<file path="config.mk">
export PLATFORM = ihp-sg13g2
export DESIGN_NAME = acc_out_port
export DESIGN_NICKNAME = d
export VERILOG_FILES = /design/src/rtl/acc_out_port.sv
export SDC_FILE = /design/constraint.sdc
export NUM_CORES = 1
export LEC_CHECK = 0
export BUFFER_PORTS_ARGS = -buffer_cell sg13g2_buf_2
export CORE_ASPECT_RATIO = 1.2
export CORE_MARGIN = 25
export CORE_UTILIZATION = 29
export DETAILED_ROUTE_END_ITERATION = 12
export PLACE_DENSITY = 0.55
export SYNTH_ARGS = -nofsm -noshare
export SYNTH_HDL_FRONTEND = slang
export SYNTH_SLANG_ARGS = --single-unit
</file>
<file path="constraint.sdc">
create_clock -name clk -period 1.55 [get_ports clk]
set_clock_uncertainty 0.15 [all_clocks]
set_input_delay 0.465 -clock clk [delete_from_list [all_inputs] [get_ports clk]]
set_output_delay 0.465 -clock clk [all_outputs]
set_load 0.005 [all_outputs]
</file>
<file path="src/rtl/acc_out_port.sv">
// Output port FIFO between the CPU accumulator and an external device.
// Each OUT instruction pushes the 4-bit accumulator value into a small FIFO.
// The external device drains the FIFO with a valid/ready handshake.
// When the FIFO is full and nothing drains that cycle, the CPU is told to
// stall. An OUT that arrives anyway is dropped and latched in a sticky
// overflow flag.
module acc_out_port #(
  parameter int DEPTH = 4
) (
  input  logic                     clk,
  input  logic                     reset,
  input  logic [3:0]               A_Result,
  input  logic                     out_we,
  output logic [3:0]               out_data,
  output logic                     out_valid,
  input  logic                     out_ready,
  output logic                     stall,
  output logic [$clog2(DEPTH):0]   count,
  output logic                     overflow,
  input  logic                     ovf_clr
);

  localparam int PW = $clog2(DEPTH);
  localparam int CW = PW + 1;
  localparam logic [CW-1:0] FULL_CNT = CW'(DEPTH);

  logic [3:0]    mem_q [DEPTH];
  logic [PW-1:0] wr_ptr_q, wr_ptr_d;
  logic [PW-1:0] rd_ptr_q, rd_ptr_d;
  logic [CW-1:0] count_q, count_d;
  logic          ovf_q, ovf_d;
  logic          empty, full, pop, push;

  // Handshake decode and next-state for pointers, count and overflow.
  // DEPTH is a power of two, so pointer wrap is the natural roll-over.
  always_comb begin
    empty    = (count_q == '0);
    full     = (count_q == FULL_CNT);
    pop      = !empty && out_ready;
    push     = out_we && (!full || pop);
    stall    = out_we && full && !pop;

    wr_ptr_d = wr_ptr_q;
    rd_ptr_d = rd_ptr_q;
    count_d  = count_q;
    ovf_d    = ovf_q;

    if (push) wr_ptr_d = wr_ptr_q + PW'(1);
    if (pop)  rd_ptr_d = rd_ptr_q + PW'(1);

    case ({push, pop})
      2'b10:   count_d = count_q + CW'(1);
      2'b01:   count_d = count_q - CW'(1);
      default: count_d = count_q;
    endcase

    // A refused push in the same cycle as a clear keeps the flag set.
    if (ovf_clr) ovf_d = 1'b0;
    if (stall)   ovf_d = 1'b1;
  end

  // Control state: cleared immediately whenever reset is pulled low.
  always_ff @(posedge clk or negedge reset) begin
    if (!reset) begin
      wr_ptr_q <= '0;
      rd_ptr_q <= '0;
      count_q  <= '0;
      ovf_q    <= 1'b0;
    end else begin
      wr_ptr_q <= wr_ptr_d;
      rd_ptr_q <= rd_ptr_d;
      count_q  <= count_d;
      ovf_q    <= ovf_d;
    end
  end

  // Storage array is data only and is never cleared; writes are blocked in reset.
  always_ff @(posedge clk) begin
    if (push && reset) mem_q[wr_ptr_q] <= A_Result;
  end

  // Head of FIFO; forced to zero while empty so it reads 0 out of reset and stays stable.
  always_comb begin
    out_valid = !empty;
    out_data  = empty ? 4'h0 : mem_q[rd_ptr_q];
    count     = count_q;
    overflow  = ovf_q;
  end

endmodule

</file>
==> impl_metrics.env <==
export IMPL_cts_tree="done"
export IMPL_start_kind="primary input"
export IMPL_num_tap_cells=0
export IMPL_cts_made_buffers=5
export IMPL_initial_core_util_pct=30.4
export IMPL_cellLeakagePower_nw=298
export IMPL_cts_root_buf="buf_4"
export IMPL_hpwl_um=2910
export IMPL_p_seq_share_pct=59.1
export IMPL_whs_ns=0.154
export IMPL_grt_pass1_wl_um=5900
export IMPL_power_switching_mw=0.553
export IMPL_comb_power_share_pct=30.4
export IMPL_first_pass_iters=4
export IMPL_worst_slew_pin_slew_ns=0.405
export IMPL_p_per_area_mw_per_mm2=941
export IMPL_ys_types=25
export IMPL_setup_tns_ns=0
export IMPL_synth_top_cell_area_share_pct=54.4
export IMPL_critPathRequiredTime_ns=0.93
export IMPL_relSlewSlack_pct=83.9
export IMPL_rows=24
export IMPL_track_usage_pct=2.96
export IMPL_p_int_mw=1.84
export IMPL_layout_core_utilization_pct=35.8
export IMPL_ios=19
export IMPL_rrSetupSlack_ns=0.23
export IMPL_design_area_mm2=0.00254
export IMPL_ir_worst_vdd_mv=3.85
export IMPL_finalWirelength_um=3800
export IMPL_synth_area_leader_cell="dfrbpq_1"
export IMPL_core_area_mm2=0.00710
export IMPL_ys_seq_elements=24
export IMPL_drtAntennaViolNets=0
export IMPL_min_period_over_period_pct=97.4
export IMPL_report_final_slew_viol_count=0
export IMPL_dieArea_mm2=0.0186
export IMPL_clock_sinks=24
export IMPL_reg2reg_depth=4
export IMPL_syn_area_mm2=0.00216
export IMPL_syn_mean_instance_area_um2=22.5
export IMPL_die_h_um=145
export IMPL_diodes=0
export IMPL_post_dp_cell_area_mm2=0.00245
export IMPL_grt_pass1_vias=893
export IMPL_drive_above_1_share_pct=21.0
export IMPL_hold_buffers=0
export IMPL_clockBufferDepth=2
export IMPL_max_freq_mhz=662
export IMPL_vias=841
export IMPL_syn_to_final_growth_pct=17.7
export IMPL_clk_latency_ns=0.19
export IMPL_die_x_um=129
export IMPL_critPathKind="primary input to primary output"
export IMPL_hold_viol=0
export IMPL_htreeDepth=2
export IMPL_cap_violations=0
export IMPL_synth_warning_count=1
export IMPL_hold_depth=2
export IMPL_final_nets=154
export IMPL_grt_overflow_total=0
export IMPL_pwr_share_clk_pct=10.5
export IMPL_antenna_found_initial=0
export IMPL_hold_class="flip-flop to flip-flop"
export IMPL_drt_initial_drc_count=55
export IMPL_crit_path_max_fanout=6
export IMPL_cp_data_arrival_time_ns=0.90
export IMPL_drc_errors=0
export IMPL_finalSetupViolations=0
export IMPL_min_period_ns=1.51
export IMPL_p_total_mw=2.39
export IMPL_syn_inst=96
export IMPL_io_buffers=18
export IMPL_fanout_violations=0
export IMPL_clk_pin_slew_worst_paths_ns=0.04
export IMPL_netlist_top_cells_area="dfrbpq_1 54%, mux2_1 14%, mux4_1 7.1%"
export IMPL_p_sw_share_pct=23.1
export IMPL_ys_seq_area_share_pct=54.4
export IMPL_endpoint_kind="primary output"
export IMPL_wl_per_cell_um=26.6
export IMPL_drt_vias_per_instance=5.88
export IMPL_grt_max_degree=9
export IMPL_place_congestion=0.482
export IMPL_status="finished clean"
kinds of logic after synthesis:
| logic type | synth area share, % |
|---|---|
| AOI/OAI and AO/OA | 2.85 |
| xor gates and xnor gates | 2.69 |
| buffers and inverters | 3.61 |
| DFF | 54.4 |
| muxes | 21.3 |
| other | 0.336 |
| and+or+nand+nor | 14.8 |
sequential cells by signal, indices dropped and copies added (netlist names):
name	flops
mem_q	16
rd_ptr_q	2
overflow	1
count	3
wr_ptr_q	2
layer usage:
| metal | part of all wire, % | wire length (um) | vias up | track usage [%] |
|---|---|---|---|---|
| Metal1 | - | - | 443 | - |
| Metal3 | 47 | 1790 | 11 | 5.11 |
| Metal2 | 52 | 1960 | 387 | 6.85 |
| Metal4 | 1.1 | 42 | 0 | 0 |
| Metal5 | 0 | 0 | - | 0 |
worst paths after layout:
check                      startpoint     endpoint
max in group asynchronous       reset  rd_ptr_q[1]
setup reg to reg             count[2]  mem_q[2][1]
hold / removal               overflow     overflow
hold reg to reg              overflow     overflow
min in group asynchronous       reset  wr_ptr_q[0]
setup / recovery               out_we        stall
worst max-delay path, stage by stage:
cell and delay [ns]:
buf_2 0.08, nor2b_2 0.12, and3_1 0.14, buf_2 0.09
power groups by stage:
| stage | registers (mW) | logic, mW | clock network [mW] |
|---|---|---|---|
| after CTS | 1.42 | 0.746 | 0.263 |
| after floorplan | 1.36 | 0.576 | 0 |
| after global placement | 1.42 | 0.725 | 0 |
| after global routing | 1.45 | 0.820 | 0.284 |
| after detailed placement | 1.42 | 0.737 | 0 |
| final | 1.42 | 0.728 | 0.251 |
what timing repair did:
| item | CTS | global route |
|---|---|---|
| setup buffers | 0 | 1 |
| gates resized for setup | 2 | 4 |
| endpoints found under the setup margin | 5 | 6 |
layout make-up:
| type | instances | area, um^2 |
|---|---|---|
| Tie cell | 16 | 116 |
| Clock buffer | 5 | 72.6 |
| Sequential cell | 24 | 1180 |
| Fill cell | 450 | 4550 |
| Multi-Input combinational cell | 65 | 904 |
| Timing Repair Buffer | 30 | 252 |
| Inverter | 3 | 18.1 |
cell usage in the layout, fill, tap and decap left out, drive strengths merged:
cell type | synthesis | routed
a21oi | 2 | 2
a221oi | 1 | 1
a22oi | 1 | 1
and3 | 1 | 1
and4 | 1 | 1
buf | 3 | 35
dfrbpq | 24 | 24
inv | 3 | 3
mux2 | 17 | 17
mux4 | 4 | 4
nand2 | 2 | 2
nand2b | 4 | 4
nand3 | 3 | 3
nand3b | 1 | 1
nand4 | 3 | 3
nor2 | 5 | 5
nor2b | 11 | 11
nor3 | 2 | 2
nor4 | 1 | 1
o21ai | 2 | 2
tiehi | 1 | 16
xnor2 | 4 | 4
synthesized netlist by cell type:
cell / count
nand3b_1: 1
buf_1: 1
nand2_1: 2
a221oi_1: 1
xnor2_1: 4
nor2_2: 1
nand3_1: 3
buf_2: 1
nand2b_1: 4
and4_1: 1
dfrbpq_1: 24
nor2b_1: 11
mux2_1: 17
nor2_1: 4
a21oi_1: 2
and3_1: 1
mux4_1: 4
a22oi_1: 1
tiehi: 1
buf_16: 1
nor4_1: 1
nand4_1: 3
o21ai_1: 2
nor3_1: 2
inv_1: 3
per-stage QoR:
stage | setup slack [ns] | std cells
detailed placement | 0.00574 | 137
global route | -0.00174 | 143
global placement | -0.0145 | 137
floorplan | 0.170 | 111
CTS | 0.0202 | 142
finish | 0.0398 | 143
(Power assumes the default switching activity.)
